The PDK used here is IHP SG13G2 with a modified .lib file: the timing, capacitance and power values were changed, while the .lef, .gds and wire RC files are unchanged. All results below are for the modified .lib, and differ from what the original PDK gives.

## src/rtl/reg_wb_buffer.sv

```systemverilog
// Two-entry in-order write-back buffer feeding four load registers via one-hot strobes.
// Define WB_BYPASS_EN to forward a result straight to ld/d when the buffer is empty.
module reg_wb_buffer #(
  parameter int unsigned DATA_W = 16
) (
  input  logic              clk,
  input  logic              rst_n,
  input  logic              in_valid,
  output logic              in_ready,
  input  logic [DATA_W-1:0] in_data,
  input  logic [1:0]        in_dest,
  input  logic              hold,
  output logic [3:0]        ld,
  output logic [DATA_W-1:0] d,
  output logic [1:0]        count
);

  logic [DATA_W-1:0] data_q [2];
  logic [DATA_W-1:0] data_d [2];
  logic [1:0]        dest_q [2];
  logic [1:0]        dest_d [2];
  logic              head_q, head_d;
  logic [1:0]        count_q, count_d;

  logic push;
  logic pop;
  logic bypass;
  logic tail;

  always_comb begin
    in_ready = rst_n && (count_q != 2'd2);
    pop      = (count_q != 2'd0) && !hold;
`ifdef WB_BYPASS_EN
    // Empty buffer and no stall: forward the result instead of storing it.
    bypass   = in_valid && in_ready && (count_q == 2'd0) && !hold;
`else
    bypass   = 1'b0;
`endif
    push     = in_valid && in_ready && !bypass;
    // Slot after the last valid entry; count is 0 or 1 whenever a push is allowed.
    tail     = head_q ^ count_q[0];
  end

  always_comb begin
    data_d  = data_q;
    dest_d  = dest_q;
    head_d  = head_q;
    count_d = count_q;
    if (push) begin
      data_d[tail] = in_data;
      dest_d[tail] = in_dest;
    end
    if (pop) begin
      head_d = ~head_q;
    end
    unique case ({push, pop})
      2'b10:   count_d = count_q + 2'd1;
      2'b01:   count_d = count_q - 2'd1;
      default: count_d = count_q;
    endcase
  end

  always_ff @(posedge clk) begin
    if (!rst_n) begin
      data_q[0] <= '0;
      data_q[1] <= '0;
      dest_q[0] <= '0;
      dest_q[1] <= '0;
      head_q    <= 1'b0;
      count_q   <= 2'd0;
    end else begin
      data_q    <= data_d;
      dest_q    <= dest_d;
      head_q    <= head_d;
      count_q   <= count_d;
    end
  end

  always_comb begin
    ld = 4'b0000;
    d  = '0;
    if (count_q != 2'd0) begin
      d = data_q[head_q];
    end
    if (pop) begin
      ld[dest_q[head_q]] = 1'b1;
    end
    if (bypass) begin
      ld[in_dest] = 1'b1;
      d           = in_data;
    end
  end

  assign count = count_q;

endmodule

```

## config.mk

```make
export PLATFORM = ihp-sg13g2
export DESIGN_NAME = reg_wb_buffer
export DESIGN_NICKNAME = d
export VERILOG_FILES = /design/src/rtl/reg_wb_buffer.sv
export SDC_FILE = /design/constraint.sdc
export NUM_CORES = 1
export LEC_CHECK = 0
export BUFFER_PORTS_ARGS = -buffer_cell sg13g2_buf_1
export CORE_UTILIZATION = 55
export CTS_BUF_LIST = sg13g2_buf_2 sg13g2_buf_4 sg13g2_buf_8
export CTS_CLUSTER_SIZE = 4
export DETAILED_ROUTE_END_ITERATION = 10
export HOLD_SLACK_MARGIN = 0.05
export LIB_FILES = /design/modified/sg13g2_stdcell_typ_1p20V_25C.lib
export PLACE_DENSITY = 0.81
export SLEW_MARGIN = 20
export SYNTH_ARGS = -nofsm -noshare
export SYNTH_HDL_FRONTEND = slang
export SYNTH_SLANG_ARGS = --single-unit
```

## constraint.sdc

```tcl
create_clock -name clk -period 1.3 [get_ports clk]
set_input_delay 0.13 -clock clk [delete_from_list [all_inputs] [get_ports clk]]
set_output_delay 0.13 -clock clk [all_outputs]
set_load 0.02 [all_outputs]
```

## ihp-sg13g2_excerpts/config.mk

```make
# Some lines of ihp-sg13g2/config.mk
# The design's config.mk overrides what is set with ?=.
export DONT_USE_CELLS += \
sg13g2_lgcp_1 \
sg13g2_sighold \
sg13g2_slgcp_1 \
sg13g2_dfrbp_2
export MIN_ROUTING_LAYER    ?= Metal2
export MAX_ROUTING_LAYER    ?= Metal5
```

## ihp-sg13g2_excerpts/tech.lef

```lef
# Some lines of ihp-sg13g2/lef/sg13g2_tech.lef
LAYER Metal2
  TYPE ROUTING ;
  DIRECTION VERTICAL ;
  PITCH 0.48 ;
  WIDTH 0.20 ;
END Metal2
LAYER Metal3
  TYPE ROUTING ;
  DIRECTION HORIZONTAL ;
  PITCH 0.42 ;
  WIDTH 0.20 ;
END Metal3
LAYER Metal4
  TYPE ROUTING ;
  DIRECTION VERTICAL ;
  PITCH 0.48 ;
  WIDTH 0.20 ;
END Metal4
LAYER Metal5
  TYPE ROUTING ;
  DIRECTION HORIZONTAL ;
  PITCH 0.42 ;
  WIDTH 0.20 ;
END Metal5
# Some lines of ihp-sg13g2/lef/sg13g2_stdcell.lef
SITE CoreSite
  CLASS CORE ;
  SIZE 0.48 BY 3.78 ;
END CoreSite
```

## ihp-sg13g2_excerpts/setRC.tcl

```tcl
# Some lines of ihp-sg13g2/setRC.tcl
# Resistance in kohm and capacitance in pF, per um of wire. Final timing uses extracted values instead.
set_layer_rc -layer Metal2 -resistance 2.53519E-03 -capacitance 1.69121E-04
set_layer_rc -layer Metal3 -resistance 1.54329E-03 -capacitance 1.82832E-04
set_layer_rc -layer Metal4 -resistance 6.31424E-04 -capacitance 1.66454E-04
set_layer_rc -layer Metal5 -resistance 6.84051E-04 -capacitance 8.57431E-05
set_wire_rc -signal -resistance 2.07259E-03 -capacitance 1.73072E-04
set_wire_rc -clock -resistance 2.48603E-03 -capacitance 1.44812E-04
```

## ihp-sg13g2_excerpts/modified/cells.lib

```liberty
/* Modified .lib (not the original IHP SG13G2 values) */
/* Excerpt of the modified library that the flow read. It holds, for a selection of cell families,
   the type with the most instances after synthesis of the first run. Some cells of the worst setup
   path after layout of the first run are included. Some of that path's arcs have their delay table,
   with only the index points near the path's slews and loads. Further tables are examples, with
   their first few index points only. Everything else is left out. */
/* /design/modified/sg13g2_stdcell_typ_1p20V_25C.lib (modified) */
library (sg13g2_stdcell_typ_1p20V_25C) {
  delay_model : table_lookup;
  capacitive_load_unit (1,pf);
  leakage_power_unit : "1pW";
  time_unit : "1ns";
  voltage_unit : "1V";
  nom_voltage : 1.2;
  power_lut_template (POWER_7x7ds1) {
    variable_1 : input_transition_time;
    variable_2 : total_output_net_capacitance;
  }
  lu_table_template (TIMING_DELAY_7x7ds1) {
    variable_1 : input_net_transition;
    variable_2 : total_output_net_capacitance;
  }
  power_lut_template (passive_POWER_7x1ds1) {
    variable_1 : input_transition_time;
  }
  cell (sg13g2_a21oi_1) {
    area : 9.072;
    cell_leakage_power : 111.043;
    pin (Y) {
      direction : "output";
      function : "!((A1*A2)+B1)";
      max_capacitance : 0.3;
    }
    pin (A1) {
      direction : "input";
      capacitance : 0.002381;
      rise_capacitance : 0.00235888;
      fall_capacitance : 0.00240312;
    }
    pin (A2) {
      direction : "input";
      capacitance : 0.0024091;
      rise_capacitance : 0.0024457;
      fall_capacitance : 0.0023725;
    }
    pin (B1) {
      direction : "input";
      capacitance : 0.00227385;
      rise_capacitance : 0.00232955;
      fall_capacitance : 0.00221815;
    }
  }
  cell (sg13g2_a21oi_2) {
    area : 14.5152;
    pin (Y) {
      direction : "output";
      function : "!((A1*A2)+B1)";
      max_capacitance : 0.6;
      timing () {
        related_pin : "A1";
        timing_sense : negative_unate;
        timing_type : combinational;
        cell_rise (TIMING_DELAY_7x7ds1) {
          index_1 ("0.0186, 0.0966");
          index_2 ("0.001, 0.0468");
          values ( \
            "0.0495195, 0.207083", \
            "0.0780656, 0.244636" \
          );
        }
      }
    }
    pin (A1) {
      direction : "input";
      capacitance : 0.0045923;
      rise_capacitance : 0.00454891;
      fall_capacitance : 0.00463569;
    }
    pin (A2) {
      direction : "input";
      capacitance : 0.00480342;
      rise_capacitance : 0.00487537;
      fall_capacitance : 0.00473147;
    }
    pin (B1) {
      direction : "input";
      capacitance : 0.00445569;
      rise_capacitance : 0.0045675;
      fall_capacitance : 0.00434386;
    }
  }
  cell (sg13g2_and2_1) {
    area : 9.072;
    cell_leakage_power : 125.225;
    pin (X) {
      direction : "output";
      function : "(A*B)";
      max_capacitance : 0.3;
      timing () {
        related_pin : "A";
        timing_sense : positive_unate;
        timing_type : combinational;
        cell_rise (TIMING_DELAY_7x7ds1) {
          index_1 ("0.0186, 0.0966, 0.174");
          index_2 ("0.001, 0.0234");
          values ( \
            "0.0689494, 0.140485", \
            "0.102427, 0.174975", \
            "0.124395, 0.197803" \
          );
        }
      }
    }
    pin (A) {
      direction : "input";
      capacitance : 0.00203405;
      rise_capacitance : 0.0020355;
      fall_capacitance : 0.00203259;
    }
    pin (B) {
      direction : "input";
      capacitance : 0.0020289;
      rise_capacitance : 0.0020716;
      fall_capacitance : 0.00198619;
    }
  }
  cell (sg13g2_buf_1) {
    area : 7.2576;
    cell_leakage_power : 115.833;
    pin (X) {
      direction : "output";
      function : "A";
      max_capacitance : 0.3;
    }
    pin (A) {
      direction : "input";
      capacitance : 0.00203705;
      rise_capacitance : 0.00206346;
      fall_capacitance : 0.00201065;
    }
  }
  cell (sg13g2_buf_2) {
    area : 9.072;
    pin (X) {
      direction : "output";
      function : "A";
      max_capacitance : 0.6;
      timing () {
        related_pin : "A";
        timing_sense : positive_unate;
        timing_type : combinational;
        cell_fall (TIMING_DELAY_7x7ds1) {
          index_1 ("0.0186, 0.0966");
          index_2 ("0.001, 0.0468, 0.078");
          values ( \
            "0.0586058, 0.117665, 0.151398", \
            "0.0934356, 0.153743, 0.187557" \
          );
        }
      }
    }
    pin (A) {
      direction : "input";
      capacitance : 0.00235733;
      rise_capacitance : 0.0023967;
      fall_capacitance : 0.00231797;
    }
  }
  cell (sg13g2_buf_4) {
    area : 14.5152;
    pin (X) {
      direction : "output";
      function : "A";
      max_capacitance : 1.2;
      timing () {
        related_pin : "A";
        timing_sense : positive_unate;
        timing_type : combinational;
        cell_fall (TIMING_DELAY_7x7ds1) {
          index_1 ("0.0186, 0.0966, 0.174");
          index_2 ("0.001, 0.0936, 0.156");
          values ( \
            "0.0599468, 0.12158, 0.155577", \
            "0.0958513, 0.158453, 0.1926", \
            "0.119544, 0.184148, 0.218265" \
          );
        }
      }
    }
    pin (A) {
      direction : "input";
      capacitance : 0.00333193;
      rise_capacitance : 0.00347328;
      fall_capacitance : 0.0031906;
    }
  }
  cell (sg13g2_buf_8) {
    area : 23.5872;
    pin (X) {
      direction : "output";
      function : "A";
      max_capacitance : 2.4;
      timing () {
        related_pin : "A";
        timing_sense : positive_unate;
        timing_type : combinational;
        cell_rise (TIMING_DELAY_7x7ds1) {
          index_1 ("0.0186, 0.0966, 0.174");
          index_2 ("0.001, 0.1872");
          values ( \
            "0.0536356, 0.123563", \
            "0.0899314, 0.160987", \
            "0.113545, 0.186486" \
          );
        }
      }
    }
    pin (A) {
      direction : "input";
      capacitance : 0.0077092;
      rise_capacitance : 0.00783797;
      fall_capacitance : 0.00758045;
    }
  }
  cell (sg13g2_dfrbpq_1) {
    area : 48.9888;
    cell_leakage_power : 403.308;
    pin (Q) {
      direction : "output";
      function : "IQ";
      max_capacitance : 0.3;
    }
    pin (CLK) {
      direction : "input";
      capacitance : 0.00202187;
      rise_capacitance : 0.00216763;
      fall_capacitance : 0.00185181;
      internal_power () {
        rise_power (passive_POWER_7x1ds1) {
          index_1 ("0.0186, 0.0966");
          values ( \
            "0.0125934, 0.012153" \
          );
        }
      }
    }
    pin (D) {
      direction : "input";
      capacitance : 0.00103632;
      rise_capacitance : 0.00102896;
      fall_capacitance : 0.0010437;
    }
    pin (RESET_B) {
      direction : "input";
      capacitance : 0.00371326;
      rise_capacitance : 0.00372051;
      fall_capacitance : 0.00370722;
    }
    ff (IQ,IQN) {
      clear : "RESET_B'";
      clocked_on : "CLK";
      next_state : "D";
    }
  }
  cell (sg13g2_dfrbpq_2) {
    area : 50.8032;
    pin (Q) {
      direction : "output";
      function : "IQ";
      max_capacitance : 0.6;
      timing () {
        related_pin : "CLK";
        timing_sense : non_unate;
        timing_type : rising_edge;
        cell_fall (TIMING_DELAY_7x7ds1) {
          index_1 ("0.0186, 0.0966");
          index_2 ("0.001, 0.0468, 0.078");
          values ( \
            "0.203491, 0.279586, 0.322358", \
            "0.249335, 0.325342, 0.368161" \
          );
        }
      }
    }
    pin (CLK) {
      direction : "input";
      capacitance : 0.00202871;
      rise_capacitance : 0.00217472;
      fall_capacitance : 0.00185837;
    }
    pin (D) {
      direction : "input";
      capacitance : 0.00103899;
      rise_capacitance : 0.00103173;
      fall_capacitance : 0.00104627;
    }
    pin (RESET_B) {
      direction : "input";
      capacitance : 0.00374543;
      rise_capacitance : 0.00375299;
      fall_capacitance : 0.00373913;
    }
    ff (IQ,IQN) {
      clear : "RESET_B'";
      clocked_on : "CLK";
      next_state : "D";
    }
  }
  cell (sg13g2_inv_1) {
    area : 5.4432;
    cell_leakage_power : 52.2927;
    pin (Y) {
      direction : "output";
      function : "!(A)";
      max_capacitance : 0.3;
      timing () {
        related_pin : "A";
        timing_sense : negative_unate;
        timing_type : combinational;
        cell_rise (TIMING_DELAY_7x7ds1) {
          index_1 ("0.0186, 0.0966");
          index_2 ("0.001, 0.0234, 0.039");
          values ( \
            "0.0215929, 0.0891417, 0.134544", \
            "0.0418251, 0.133748, 0.180959" \
          );
        }
      }
    }
    pin (A) {
      direction : "input";
      capacitance : 0.00298215;
      rise_capacitance : 0.00303597;
      fall_capacitance : 0.00292834;
    }
  }
  cell (sg13g2_mux2_1) {
    area : 18.144;
    cell_leakage_power : 362.118;
    pin (X) {
      direction : "output";
      function : "(!S*A0)+(S*A1)";
      max_capacitance : 0.3;
      timing () {
        related_pin : "A0";
        timing_sense : positive_unate;
        timing_type : combinational;
        cell_rise (TIMING_DELAY_7x7ds1) {
          index_1 ("0.0186, 0.0966, 0.174");
          index_2 ("0.001, 0.0234");
          values ( \
            "0.0793178, 0.150218", \
            "0.114972, 0.186207", \
            "0.139235, 0.211366" \
          );
        }
      }
    }
    pin (A0) {
      direction : "input";
      capacitance : 0.00244688;
      rise_capacitance : 0.00248425;
      fall_capacitance : 0.00240951;
    }
    pin (A1) {
      direction : "input";
      capacitance : 0.00253846;
      rise_capacitance : 0.00257567;
      fall_capacitance : 0.00250124;
    }
    pin (S) {
      direction : "input";
      capacitance : 0.00444427;
      rise_capacitance : 0.004485;
      fall_capacitance : 0.00440355;
    }
  }
  cell (sg13g2_nand2_1) {
    area : 7.2576;
    cell_leakage_power : 79.6207;
    pin (Y) {
      direction : "output";
      function : "!(A*B)";
      max_capacitance : 0.3;
      internal_power () {
        related_pin : "B";
        rise_power (POWER_7x7ds1) {
          index_1 ("0.0186, 0.0966");
          index_2 ("0.001, 0.0234, 0.039");
          values ( \
            "0.00153452, 0.00165058, 0.00163117", \
            "0.00141451, 0.0015435, 0.00154758" \
          );
        }
      }
    }
    pin (A) {
      direction : "input";
      capacitance : 0.00253962;
      rise_capacitance : 0.00257632;
      fall_capacitance : 0.00250291;
    }
    pin (B) {
      direction : "input";
      capacitance : 0.00262075;
      rise_capacitance : 0.00272451;
      fall_capacitance : 0.00251698;
    }
  }
  cell (sg13g2_nand2b_1) {
    area : 9.072;
    pin (Y) {
      direction : "output";
      function : "!(!A_N*B)";
      max_capacitance : 0.3;
      timing () {
        related_pin : "A_N";
        timing_sense : positive_unate;
        timing_type : combinational;
        cell_fall (TIMING_DELAY_7x7ds1) {
          index_1 ("0.0186, 0.0966, 0.174");
          index_2 ("0.001, 0.0234");
          values ( \
            "0.0801924, 0.203118", \
            "0.121418, 0.245103", \
            "0.146995, 0.27106" \
          );
        }
      }
    }
    pin (A_N) {
      direction : "input";
      capacitance : 0.00197312;
      rise_capacitance : 0.00199945;
      fall_capacitance : 0.00194679;
    }
    pin (B) {
      direction : "input";
      capacitance : 0.00266233;
      rise_capacitance : 0.00276646;
      fall_capacitance : 0.0025582;
    }
  }
  cell (sg13g2_nor2b_1) {
    area : 9.072;
    cell_leakage_power : 196.69;
    pin (Y) {
      direction : "output";
      function : "!(A+!B_N)";
      max_capacitance : 0.3;
      timing () {
        related_pin : "A";
        timing_sense : negative_unate;
        timing_type : combinational;
        cell_rise (TIMING_DELAY_7x7ds1) {
          index_1 ("0.0186, 0.0966, 0.174");
          index_2 ("0.001, 0.0234");
          values ( \
            "0.0370881, 0.176492", \
            "0.0611668, 0.213528", \
            "0.0741471, 0.248642" \
          );
        }
      }
    }
    pin (A) {
      direction : "input";
      capacitance : 0.00236802;
      rise_capacitance : 0.00242788;
      fall_capacitance : 0.00230816;
    }
    pin (B_N) {
      direction : "input";
      capacitance : 0.0018354;
      rise_capacitance : 0.00185987;
      fall_capacitance : 0.00181095;
    }
  }
  cell (sg13g2_o21ai_1) {
    area : 9.072;
    cell_leakage_power : 101.312;
    pin (Y) {
      direction : "output";
      function : "!((A1+A2)*B1)";
      max_capacitance : 0.3;
      timing () {
        related_pin : "A1";
        timing_sense : negative_unate;
        timing_type : combinational;
        cell_rise (TIMING_DELAY_7x7ds1) {
          index_1 ("0.0186, 0.0966, 0.174");
          index_2 ("0.001, 0.0234, 0.039");
          values ( \
            "0.05481, 0.183374, 0.271407", \
            "0.0781856, 0.209946, 0.298211", \
            "0.0933849, 0.232687, 0.321275" \
          );
        }
      }
      internal_power () {
        related_pin : "B1";
        rise_power (POWER_7x7ds1) {
          index_1 ("0.0186, 0.0966, 0.174");
          index_2 ("0.001, 0.0234, 0.039");
          values ( \
            "0.00205411, 0.00267701, 0.00266777", \
            "0.00186809, 0.00239073, 0.002438", \
            "0.00204793, 0.00221528, 0.00238067" \
          );
        }
      }
    }
    pin (A1) {
      direction : "input";
      capacitance : 0.00343898;
      rise_capacitance : 0.00353346;
      fall_capacitance : 0.0033445;
    }
    pin (A2) {
      direction : "input";
      capacitance : 0.00340741;
      rise_capacitance : 0.00359809;
      fall_capacitance : 0.00321673;
    }
    pin (B1) {
      direction : "input";
      capacitance : 0.00327382;
      rise_capacitance : 0.00336561;
      fall_capacitance : 0.00318203;
    }
  }
  cell (sg13g2_tiehi) {
    area : 7.2576;
    cell_leakage_power : 58.6468;
    pin (L_HI) {
      direction : "output";
      function : "1";
    }
  }
  cell (sg13g2_xnor2_1) {
    area : 14.5152;
    cell_leakage_power : 223.982;
    pin (Y) {
      direction : "output";
      function : "!(A^B)";
      max_capacitance : 0.3;
      timing () {
        related_pin : "A";
        timing_sense : non_unate;
        timing_type : combinational;
        cell_rise (TIMING_DELAY_7x7ds1) {
          index_1 ("0.0186, 0.0966, 0.174");
          index_2 ("0.001, 0.0234");
          values ( \
            "0.070171, 0.240475", \
            "0.1057, 0.281972", \
            "0.127771, 0.317813" \
          );
        }
      }
    }
    pin (A) {
      direction : "input";
      capacitance : 0.00550935;
      rise_capacitance : 0.00554188;
      fall_capacitance : 0.00547683;
    }
    pin (B) {
      direction : "input";
      capacitance : 0.00498654;
      rise_capacitance : 0.00500742;
      fall_capacitance : 0.00496567;
    }
  }
}
```

The following results are with the modified .lib, not the original.
== Use of the excerpt's cells after synthesis of the first run ==
{| class="wikitable"
|+ Instances and area
! cell !! number !! area of all instances (um^2)
|-
| dfrbpq_1 || 39 || 1,910.6
|-
| o21ai_1 || 39 || 353.8
|-
| nand2_1 || 37 || 268.5
|-
| a21oi_1 || 21 || 190.5
|-
| nand2b_1 || 18 || 163.3
|-
| nor2b_1 || 9 || 81.6
|-
| buf_1 || 8 || 58.1
|-
| buf_8 || 4 || 94.3
|-
| mux2_1 || 4 || 72.6
|-
| buf_2 || 4 || 36.3
|-
| buf_4 || 3 || 43.5
|-
| and2_1 || 2 || 18.1
|-
| inv_1 || 2 || 10.9
|-
| xnor2_1 || 1 || 14.5
|-
| tiehi || 1 || 7.3
|-
| types not in the excerpt (7) || 46 || 491.7
|-
| all cells || 238 || 3,815.6
|}

== Cell delays on the worst setup path of the routed design of the first run ==
Extracted parasitics: loads include the wires, and delays are computed at the effective capacitance, not at the whole load.

* Path type: flip-flop to output port
* Launch clock arrival: 0.2103 ns

{| class="wikitable"
|+ Arcs
! cell !! pins !! edges !! input wire delay (ns) !! slew at the input (ns) !! fanout !! load (pF) !! cell delay (ns)
|-
| dfrbpq_2 || CLK to Q || rise to fall || 0.0000 || 0.0394 || 7 || 0.0235 || 0.2529
|-
| buf_2 || A to X || fall to fall || 0.0003 || 0.0591 || 5 || 0.0178 || 0.0985
|-
| buf_2 || A to X || fall to fall || 0.0001 || 0.0383 || 8 || 0.0311 || 0.1063
|-
| buf_4 || A to X || fall to fall || 0.0003 || 0.0572 || 8 || 0.0279 || 0.0957
|-
| nand2b_1 || A_N to Y || fall to fall || 0.0003 || 0.0344 || 1 || 0.0093 || 0.1342
|-
| a21oi_2 || A1 to Y || fall to rise || 0.0001 || 0.0874 || 1 || 0.0092 || 0.1042
|-
| buf_8 || A to X || rise to rise || 0.0001 || 0.0786 || 1 || 0.0242 || 0.0902
|}

* Data arrival time: 1.0940 ns
* Data required time: 1.1700 ns
* Setup slack: 0.0760 ns

The following results are with the modified .lib, not the original.
==> flow_summary.toml, run 1 <==
[run_status]
run_status = "complete, no violations"

[grt]
grt_antenna_before_repair = 0
grt_first_pass_wirelength_um = 11000
grt.total_usage_pct = 7.03
first_global_vias = 1916
grt_overflow = 0
largest_net_degree_at_the_start_of_global_routing = 9

[detailed_routing]
postRouteAntennaNets = 0
first_pass_iters = 4
metal4WireLength_um = 134
vias = 1826
detail_route.wirelength_um = 6670
dr_wl_metal3_um = 2830
number_of_drc_violations_after_detailed_routing_iteration_0 = 86
metal2_length_um = 3700
routed_wl_per_cell_um = 19.6
viasPerCell = 5.35
detail_route.drc_violations = 0

[place]
place.gp.congestion = 0.482
placement.io_buffers = 44
half_perimeter_wire_length_of_the_detailed_placement_result_um = 5220
pre_cts_ws_ns = 0.113

[sta]
timing_worst_slew_pin_value_ns = 0.152
period_needed_ns = 1.22
totalNegativeSetupSlack_ns = 0
clock-skew-final_ns = 0.00695
number_of_max_fanout_violations_in_the_final_report = 0
layout_setup_ws_ns = 0.0760
max-slew-margin-rel_pct = 94.0
max_clock_freq_mhz = 817
finalCritPeriodShare_pct = 94.2
maxSlewViolCount = 0
hold_viol = 0
report.final.setup_viol = 0
rsz0062_at_grt = "no"

[setup_path]
crit_path_max_fanout = 8
critical_path_arrival_ns = 1.09
cp-start-kind = "register"
regToRegEndpoint = "data_q[7]"
worst_path_max_delay_cell = "sg13g2_dfrbpq_2"
crit_path_cell_trace = "buf_2 -> buf_2 -> buf_4 -> nand2b_1 -> a21oi_2 -> buf_8"
crit_path_max_incr_delay_ns = 0.25
ff2ff_setup_slack_ns = 0.14
cp_data_required_time_ns = 1.17
r2r_cells = 6
crit-reg2reg-launch = "count[0]"
timing.critical_path.mode_cell = "sg13g2_buf_2"
path_class = "reg -> out"
worstSetupEndpointType = "output pin"

[cells_and_area]
utilization_pct = 68.9
post_route_cells_drive_above_1_share_pct = 9.09
final_net_count = 364
areaGrowthSynthToFinish_pct = 18.4
n_antenna_cell = 0
num-fill-cells = 363

[min_path]
holdPathEnd = "data_q[27]"
timing.hold.worst_path_depth = 3
timing.hold.worst.start = "in_data[11]"
worstHoldPathType = "in -> reg"

[clock_network]
numClockSinks = 39
num_cts_buffers = 9
number_of_hold_buffers_added_after_cts = 0
clkSlewWorstSetupHoldPaths_ns = 0.04
clock_tree.root_cell = "sg13g2_buf_4"
clock_tree.htree_level_count = 3
worst_skew_pair.late_latency_ns = 0.21
clock_tree_from_tritoncts = "done"
cts.path.max_buffers = 2

[logic_synthesis]
synth_cell_type_count = 22
synth.avg_cell_area_sq_um = 16.0
synth-seq-cells = 39
yosys_warnings = 1
postSynthCellCount = 238
ys_seq_area_share_pct = 50.1
synth_area_sq_um = 3820

[power_and_ir_drop]
total_power_mw = 2.78
clock_power_share_pct = 17.5
pwr-share-seq_pct = 72.0
power_switching_share_pct = 15.5
power.combinational.fraction_pct = 10.4
p_int_mw = 2.35
power_per_cell_area_nw_per_um2 = 615
vdd_ir_drop_max_uv = 2980
p_switching_uw = 430
p_leak_nw = 138

[die]
initial_standard_cell_utilization_of_the_core_pct = 58.2
well_tap_count = 0
fp.dieH_um = 118
num_rows = 21
die_width_um = 118
core_area_sq_um = 6550
boundaryPins = 45
dieArea_sq_um = 14000

[run]
max_cap_viol_count = 0
[power groups by stage]
stage	sequential [mW]	clock (mW)	combinational [mW]
after floorplan	2.01	0	0.243
after global placement	2.02	0	0.270
final	2.00	0.487	0.290
after global routing	2.01	0.545	0.329
after CTS	2.00	0.499	0.280
after detailed placement	2.02	0	0.276
[cell usage in the layout, fill, tap and decap left out, drive strengths merged]
cell / n
inv: 2
nand2b: 18
buf: 86
a22oi: 1
mux2: 4
nor2b: 9
and2: 2
nand2: 37
nor2: 6
nand3: 35
dfrbpq: 39
xnor2: 1
o21ai: 39
nor3: 2
tiehi: 39
a21oi: 21
[cells in the mapped netlist, drive strengths merged]
cell type / n / area share [%]
dfrbpq: 39 / 50
o21ai: 39 / 9.3
nand2: 37 / 7.0
nand3: 35 / 8.3
a21oi: 21 / 5.0
buf: 21 / 8.5
nand2b: 18 / 4.3
nor2b: 9 / 2.1
nor2: 6 / 1.2
mux2: 4 / 1.9
and2: 2 / 0.48
inv: 2 / 0.29
nor3: 2 / 0.67
a22oi: 1 / 0.28
tiehi: 1 / 0.19
xnor2: 1 / 0.38
[sequential cells by signal, indices dropped and copies added (netlist names)]
register / cells
data_q: 32
dest_q: 4
head_q: 1
count: 2
[worst max path at each step]
stage,cells after the start,from,end
4_1_cts,5,count[0],d[1]
2_1_floorplan,7,count[0],data_q[12]
3_3_place_gp,6,count[1],data_q[2]
3_5_place_dp,6,count[1],data_q[7]
5_1_grt,5,count[0],ld[0]
6_report,6,head_q,d[5]
[area by class of cell]
| cell class | count | area [sq um] | area share (%) |
|---|---|---|---|
| repair buffers | 76 | 599 | 13.3 |
| tie cells | 39 | 283 | 6.27 |
| multi-input cells | 175 | 1570 | 34.7 |
| flip-flops and latches | 39 | 1920 | 42.4 |
| inverters | 2 | 10.9 | 0.241 |
| clock buffers | 10 | 140 | 3.09 |
[stage by stage]
stage | hold WS, ns | cells | area (sq um)
detailed placement | 0.326 | 330 | 4320
global route | 0.101 | 341 | 4520
finish | 0.114 | 341 | 4520
floorplan | 0.258 | 276 | 4090
global placement | 0.322 | 330 | 4320
CTS | 0.105 | 340 | 4470
[critical path, delay by kind of cell (launching register included)]
family	cells	cell delay (ns)
buffers and inverters	4	0.40
DFF	1	0.25
and+or+nand+nor	1	0.13
AOI/OAI and AO/OA	1	0.10
[per-layer routing]
metal	vias up	share of wire [%]	GRT usage [%]
Metal4	0	2.0	0.204
Metal1	1003	-	-
Metal2	798	56	18.5
Metal5	-	0	0
Metal3	25	42	10.4
[kinds of logic (layout without fill, tap and decap cells)]
kind of cell    after synthesis  after routing  synth area share (%)
other cells                   1             39                 0.190
flops                        39             39                  50.1
buf+inv                      23             88                  8.75
compound gates               61             61                  14.5
xor+xnor                      1              1                 0.380
mux                           4              4                  1.90
simple gates                109            109                  24.2
[what timing repair did]
action / in CTS / in global routing
pin swaps: 0 / 1
setup endpoints to repair: 8 / 25
gates resized for setup: 3 / 14
setup buffers: 0 / 1
No activity file was read; power rests on OpenSTA's default activity.
==> inputs of run 2 (changes only) <==
--- a/config.mk
+++ b/config.mk
@@ -6,13 +6,15 @@
 export NUM_CORES = 1
 export LEC_CHECK = 0
 export BUFFER_PORTS_ARGS = -buffer_cell sg13g2_buf_1
-export CORE_UTILIZATION = 55
+export CELL_PAD_IN_SITES_DETAIL_PLACEMENT = 0
+export CELL_PAD_IN_SITES_GLOBAL_PLACEMENT = 1
+export CORE_UTILIZATION = 45
 export CTS_BUF_LIST = sg13g2_buf_2 sg13g2_buf_4 sg13g2_buf_8
 export CTS_CLUSTER_SIZE = 4
 export DETAILED_ROUTE_END_ITERATION = 10
 export HOLD_SLACK_MARGIN = 0.05
 export LIB_FILES = /design/modified/sg13g2_stdcell_typ_1p20V_25C.lib
-export PLACE_DENSITY = 0.81
+export PLACE_DENSITY_LB_ADDON = 0.1
 export SLEW_MARGIN = 20
 export SYNTH_ARGS = -nofsm -noshare
 export SYNTH_HDL_FRONTEND = slang
The following results are with the modified .lib, not the original.
==> run 2 against run 1 <==
Utilization decreased by 12 points; sequential cell count unchanged; register-to-register slack improved by 0.03 ns; global-route usage decreased by 0.79 points.
==> flow_summary.toml, run 2 (synthesized netlist as in run 1, its figures left out) <==
[sta]
max-slew-margin-rel_pct = 93.2
maxSlewViolCount = 0
finalCritPeriodShare_pct = 91.8
max_clock_freq_mhz = 838
totalNegativeSetupSlack_ns = 0
report.final.setup_viol = 0
hold_viol = 0
rsz0062_at_grt = "no"
number_of_max_fanout_violations_in_the_final_report = 0
clock-skew-final_ns = 0.00299
timing_worst_slew_pin_value_ns = 0.171
hold_ws_ns = 0.104
period_needed_ns = 1.19

[detailed_routing]
detail_route.wirelength_um = 6830
dr_wl_metal3_um = 3080
number_of_drc_violations_after_detailed_routing_iteration_0 = 66
routed_wl_per_cell_um = 20.0
first_pass_iters = 4
postRouteAntennaNets = 0
metal2_length_um = 3700
vias = 1794
metal4WireLength_um = 51
viasPerCell = 5.25
detail_route.drc_violations = 0

[power_and_ir_drop]
p_leak_nw = 222
p_int_mw = 2.36
p_switching_uw = 435
total_power_mw = 2.79
power_per_cell_area_nw_per_um2 = 611
clock_power_share_pct = 17.5
power.combinational.fraction_pct = 10.9
vdd_ir_drop_max_uv = 4820
power_switching_share_pct = 15.6
pwr-share-seq_pct = 71.7

[cells_and_area]
registers.top_by_ff_count = "data_q"
most_common_cell_after_layout_fill_and_taps_aside = "sg13g2_buf_1"
flip_flop_count_of_the_largest_register_all_copies_and_words_added = 32
n_antenna_cell = 0
areaGrowthSynthToFinish_pct = 19.8
utilization_pct = 57.4
post_route_cells_drive_above_1_share_pct = 12.3
mostFrequentLayoutCells = "54 x sg13g2_buf_1, 39 x sg13g2_o21ai_1, 39 x sg13g2_tiehi, 37 x sg13g2_dfrbpq_1, 36 x sg13g2_nand2_1"
final_net_count = 365

[min_path]
timing.hold.worst.start = "in_data[1]"
worstHoldPathType = "in -> reg"
holdPathEnd = "data_q[17]"
timing.hold.worst_path_depth = 3

[setup_path]
timing.critical_path.mode_cell = "sg13g2_buf_2"
critical_path_arrival_ns = 1.06
crit-reg2reg-launch = "count[0]"
ff2ff_setup_slack_ns = 0.17
worstSetupEndpointType = "output pin"
worst_path_max_delay_cell = "sg13g2_dfrbpq_2"
crit_path_max_fanout = 6
crit_path_cell_trace = "buf_2 -> mux2_1 -> nor3_2 -> nor2b_1 -> buf_2"
cp_top_delay_family = "flip-flops"
buffers_inverters_on_critical_path = 2
cp_data_required_time_ns = 1.17
crit_path_max_incr_delay_ns = 0.25
path_class = "reg -> out"
r2r_cells = 6
regToRegEndpoint = "data_q[14]"
cp-start-kind = "register"

[die]
die_width_um = 127
core_area_sq_um = 7970
boundaryPins = 45
well_tap_count = 0
num_rows = 23
dieArea_sq_um = 16200
fp.dieH_um = 127
initial_standard_cell_utilization_of_the_core_pct = 47.9

[clock_network]
clock_tree.root_cell = "sg13g2_buf_4"
num_cts_buffers = 9
worst_skew_pair.late_latency_ns = 0.21
cts.path.max_buffers = 2
post_cts.repair.setup_buffers = 0
clock_tree.htree_level_count = 3
numClockSinks = 39
clkSlewWorstSetupHoldPaths_ns = 0.04
clock_tree_from_tritoncts = "done"

[grt]
grt_first_pass_wirelength_um = 10900
grt_antenna_before_repair = 0
first_global_vias = 1824
grt.total_usage_pct = 6.24
largest_net_degree_at_the_start_of_global_routing = 9
grt_overflow = 0

[run]
max_cap_viol_count = 0

[place]
half_perimeter_wire_length_of_the_detailed_placement_result_um = 5430
place.gp.congestion = 0.474
placement.io_buffers = 44

[run_status]
run_status = "complete, no violations"
[run 2: cell count changes in the layout (fill, tap and decap cells not counted), sizes merged]
cell  previous run  this run
buf             86        87
[run 2: tightest hold or removal path: cells and delay by family]
| family | cells | cell delay, ns |
|---|---|---|
| compound gates | 1 | 0.04 |
| buf+inv | 1 | 0.05 |
| simple gates | 1 | 0.06 |
[run 2: through the flow]
step           std cells  setup WS [ns]  instance area [sq um]
2_1_floorplan        276          0.274                   4090
3_3_place_gp         332          0.197                   4350
3_5_place_dp         332          0.174                   4350
4_1_cts              342       0.000901                   4500
5_1_grt              342        0.00622                   4570
6_report             342          0.106                   4570
[run 2: area by class of cell]
class / count / area, sq um
multi-input cells: 175 / 1590
fillers: 485 / 3400
tie cells: 39 / 283
clock buffers: 10 / 140
inverters: 2 / 10.9
repair buffers: 77 / 635
flip-flops and latches: 39 / 1910
[run 2: per-layer routing]
layer	up-vias	part of all wire (%)	global-route usage (%)
Metal1	1006	-	-
Metal2	773	54	15.9
Metal3	15	45	9.79
Metal4	0	0.75	0
Metal5	-	0	0
[run 2: power groups by stage]
stage	clock [mW]	combinational, mW	sequential (mW)
after floorplan	0	0.243	2.01
after global placement	0	0.286	2.02
after detailed placement	0	0.287	2.02
after CTS	0.502	0.292	2.00
after global routing	0.548	0.343	2.01
final	0.488	0.303	2.00
[run 2: worst max path at each step]
stage	start	to	slack, ns	depth (start not counted)
finish	head_q	ld[0]	0.11	5
global placement	head_q	d[1]	0.20	6
floorplan	count[0]	data_q[12]	0.27	7
CTS	count[0]	ld[3]	0.0009	6
detailed placement	count[0]	data_q[14]	0.17	6
global route	head_q	d[2]	0.006	5
[run 2: what timing repair did]
| action | 4_1_cts | 5_1_grt |
|---|---|---|
| setup endpoints to repair | 7 | 20 |
| hold buffers | 0 | 0 |
| pin swaps | 0 | 1 |
| gates resized for setup | 3 | 22 |
==> inputs of run 3 (changes only) <==
--- a/config.mk
+++ b/config.mk
@@ -5,13 +5,14 @@
 export SDC_FILE = /design/constraint.sdc
 export NUM_CORES = 1
 export LEC_CHECK = 0
-export BUFFER_PORTS_ARGS = -buffer_cell sg13g2_buf_1
 export CELL_PAD_IN_SITES_DETAIL_PLACEMENT = 0
 export CELL_PAD_IN_SITES_GLOBAL_PLACEMENT = 1
-export CORE_UTILIZATION = 45
+export CORE_UTILIZATION = 50
 export CTS_BUF_LIST = sg13g2_buf_2 sg13g2_buf_4 sg13g2_buf_8
 export CTS_CLUSTER_SIZE = 4
 export DETAILED_ROUTE_END_ITERATION = 10
+export DONT_BUFFER_PORTS = 1
+export GPL_TIMING_DRIVEN = 0
 export HOLD_SLACK_MARGIN = 0.05
 export LIB_FILES = /design/modified/sg13g2_stdcell_typ_1p20V_25C.lib
 export PLACE_DENSITY_LB_ADDON = 0.1
The following results are with the modified .lib, not the original.
==> run 3 against run 2 <==
Worst hold slack got worse by 0.047 ns; non-clock buffer count decreased by 20; highest routed layer unchanged; via count down 0.67%; sequential cell count is the same.
==> flow_summary.toml, run 3 (synthesized netlist as in run 1, its figures left out) <==
[run_status]
run_status = "complete, no violations"

[grt]
largest_net_degree_at_the_start_of_global_routing = 9
grt_antenna_before_repair = 0
grt_overflow = 0
grt_first_pass_wirelength_um = 12200
first_global_vias = 1887
grt.total_usage_pct = 7.70

[clock_network]
num_cts_buffers = 9
numClockSinks = 39
worst_skew_pair.late_latency_ns = 0.20
clock_tree.root_cell = "sg13g2_buf_4"
cts.path.max_buffers = 2
clkSlewWorstSetupHoldPaths_ns = 0.04
clock_tree_from_tritoncts = "done"
clock_tree.htree_level_count = 3

[cells_and_area]
design_area_sq_um = 4860
mostFrequentLayoutCells = "39 x sg13g2_o21ai_1, 39 x sg13g2_tiehi, 36 x sg13g2_dfrbpq_1, 35 x sg13g2_nand3_1, 32 x sg13g2_nand2_1"
registers.top_by_ff_count = "data_q"
areaGrowthSynthToFinish_pct = 27.4
flip_flop_count_of_the_largest_register_all_copies_and_words_added = 32
sequential_cell_area_sq_um = 1920
post_route_cells_drive_above_1_share_pct = 21.4
final_net_count = 345
n_antenna_cell = 0
num-fill-cells = 381
total_area_of_multi_input_combinational_cells_sq_um = 1690

[place]
postPlaceCellArea_sq_um = 4240
place.gp.congestion = 0.486
half_perimeter_wire_length_of_the_detailed_placement_result_um = 6010
pre_cts_ws_ns = -0.203
placement.io_buffers = 0

[setup_path]
cp_data_required_time_ns = 1.17
worstSetupEndpointType = "output pin"
crit_path_max_incr_delay_ns = 0.23
cp-start-kind = "register"
crit_path_cell_trace = "buf_4 -> buf_4 -> mux2_1 -> nor3_2 -> nor2b_2"
timing.critical_path.mode_cell = "sg13g2_buf_4"
cp_top_delay_family = "simple AND/OR/NAND/NOR gates"
critical_path_arrival_ns = 1.11
worst_path_max_delay_cell = "sg13g2_dfrbpq_2"
buffers_inverters_on_critical_path = 2
crit_path_max_fanout = 8
path_class = "reg -> out"

[die]
num_rows = 22
die_width_um = 122
boundaryPins = 45
dieArea_sq_um = 15000
initial_standard_cell_utilization_of_the_core_pct = 52.8
fp.dieH_um = 122
well_tap_count = 0
core_area_sq_um = 7220

[power_and_ir_drop]
p_leak_nw = 174
p_int_mw = 2.44
power.combinational.fraction_pct = 14.6
vdd_ir_drop_max_uv = 3870
power_switching_share_pct = 16.1
power_per_cell_area_nw_per_um2 = 598
pwr-share-seq_pct = 68.8
p_switching_uw = 467
clock_power_share_pct = 16.6

[sta]
max_clock_freq_mhz = 806
report.final.setup_viol = 0
maxSlewViolCount = 0
max-slew-margin-rel_pct = 89.3
clock-skew-final_ns = 0.00329
period_needed_ns = 1.24
hold_viol = 0
timing_worst_slew_pin_value_ns = 0.269
number_of_max_fanout_violations_in_the_final_report = 0
finalCritPeriodShare_pct = 95.4
layout_setup_ws_ns = 0.0592
rsz0062_at_grt = "yes"

[detailed_routing]
first_pass_iters = 4
postRouteAntennaNets = 0
detail_route.drc_violations = 0
vias = 1782
detail_route.wirelength_um = 8140
viasPerCell = 5.53
number_of_drc_violations_after_detailed_routing_iteration_0 = 85
routed_wl_per_cell_um = 25.3

[min_path]
worstHoldPathType = "in -> reg"

[run]
max_cap_viol_count = 0
run 3: cell count changes in the layout (fill, tap and decap cells not counted), sizes merged:
cell,delta
buf,-29
dlygate4sd3,+9
run 3: power by group through the flow:
stage | Sequential, mW | Combinational (mW) | Clock, mW
CTS | 2.00 | 0.379 | 0.496
global route | 2.00 | 0.461 | 0.550
finish | 2.00 | 0.423 | 0.483
floorplan | 2.01 | 0.243 | 0
detailed placement | 2.02 | 0.330 | 0
global placement | 2.02 | 0.305 | 0
run 3: layer usage:
metal	GRT usage [%]	part of all wire, %	vias to the layer above	routed length [um]
Metal5	0	0	-	0
Metal4	0	1.1	0	93
Metal3	12.7	46	22	3720
Metal2	18.8	53	795	4320
Metal1	-	-	965	-
run 3: worst paths after layout:
| path | from | endpoint | slack [ns] | cells past startpoint |
|---|---|---|---|---|
| min reg2reg | data_q[9] | data_q[9] | 0.34 | 2 |
| max | head_q | ld[0] | 0.06 | 5 |
| max reg2reg | count[0] | data_q[27] | 0.06 | 9 |
| min | in_data[0] | data_q[16] | 0.06 | 2 |
run 3: worst register-to-register path, stage by stage, from the launching register on:
cell and delay (ns):
sg13g2_dfrbpq_2 0.26, sg13g2_buf_8 0.09, sg13g2_buf_8 0.07, sg13g2_and2_1 0.09
sg13g2_o21ai_1 0.11, sg13g2_buf_8 0.11, sg13g2_buf_8 0.07, sg13g2_buf_4 0.11
sg13g2_nand3_1 0.13, sg13g2_o21ai_1 0.05
run 3: through the flow:
stage	std cells	util, %	TNS [ns]	power [mW]	hold slack, ns
after floorplan	276	-	0	2.25	0.258
after global placement	276	56.6	0	2.32	0.264
after detailed placement	296	58.6	-5.70	2.35	0.268
after CTS	312	64.2	0	2.87	0.0509
after global routing	322	67.3	-0.0136	3.02	0.0530
final	322	67.3	0	2.91	0.0573
run 3: timing repair:
| item | CTS | global route |
|---|---|---|
| endpoints found under the setup margin | 48 | 44 |
| resized for setup | 44 | 20 |
| endpoints found under the hold margin | 3 | 7 |
| setup buffers | 3 | 4 |
| pin swaps | 6 | 9 |
| hold buffers | 3 | 6 |
run 3: final cells by class:
cell class	instances	area share, %
repair buffers	36	9.82
clock buffers	10	2.87
multi-input cells	175	34.7
flip-flops and latches	39	39.4
plain buffers	21	7.17
tie cells	39	5.82
inverters	2	0.224
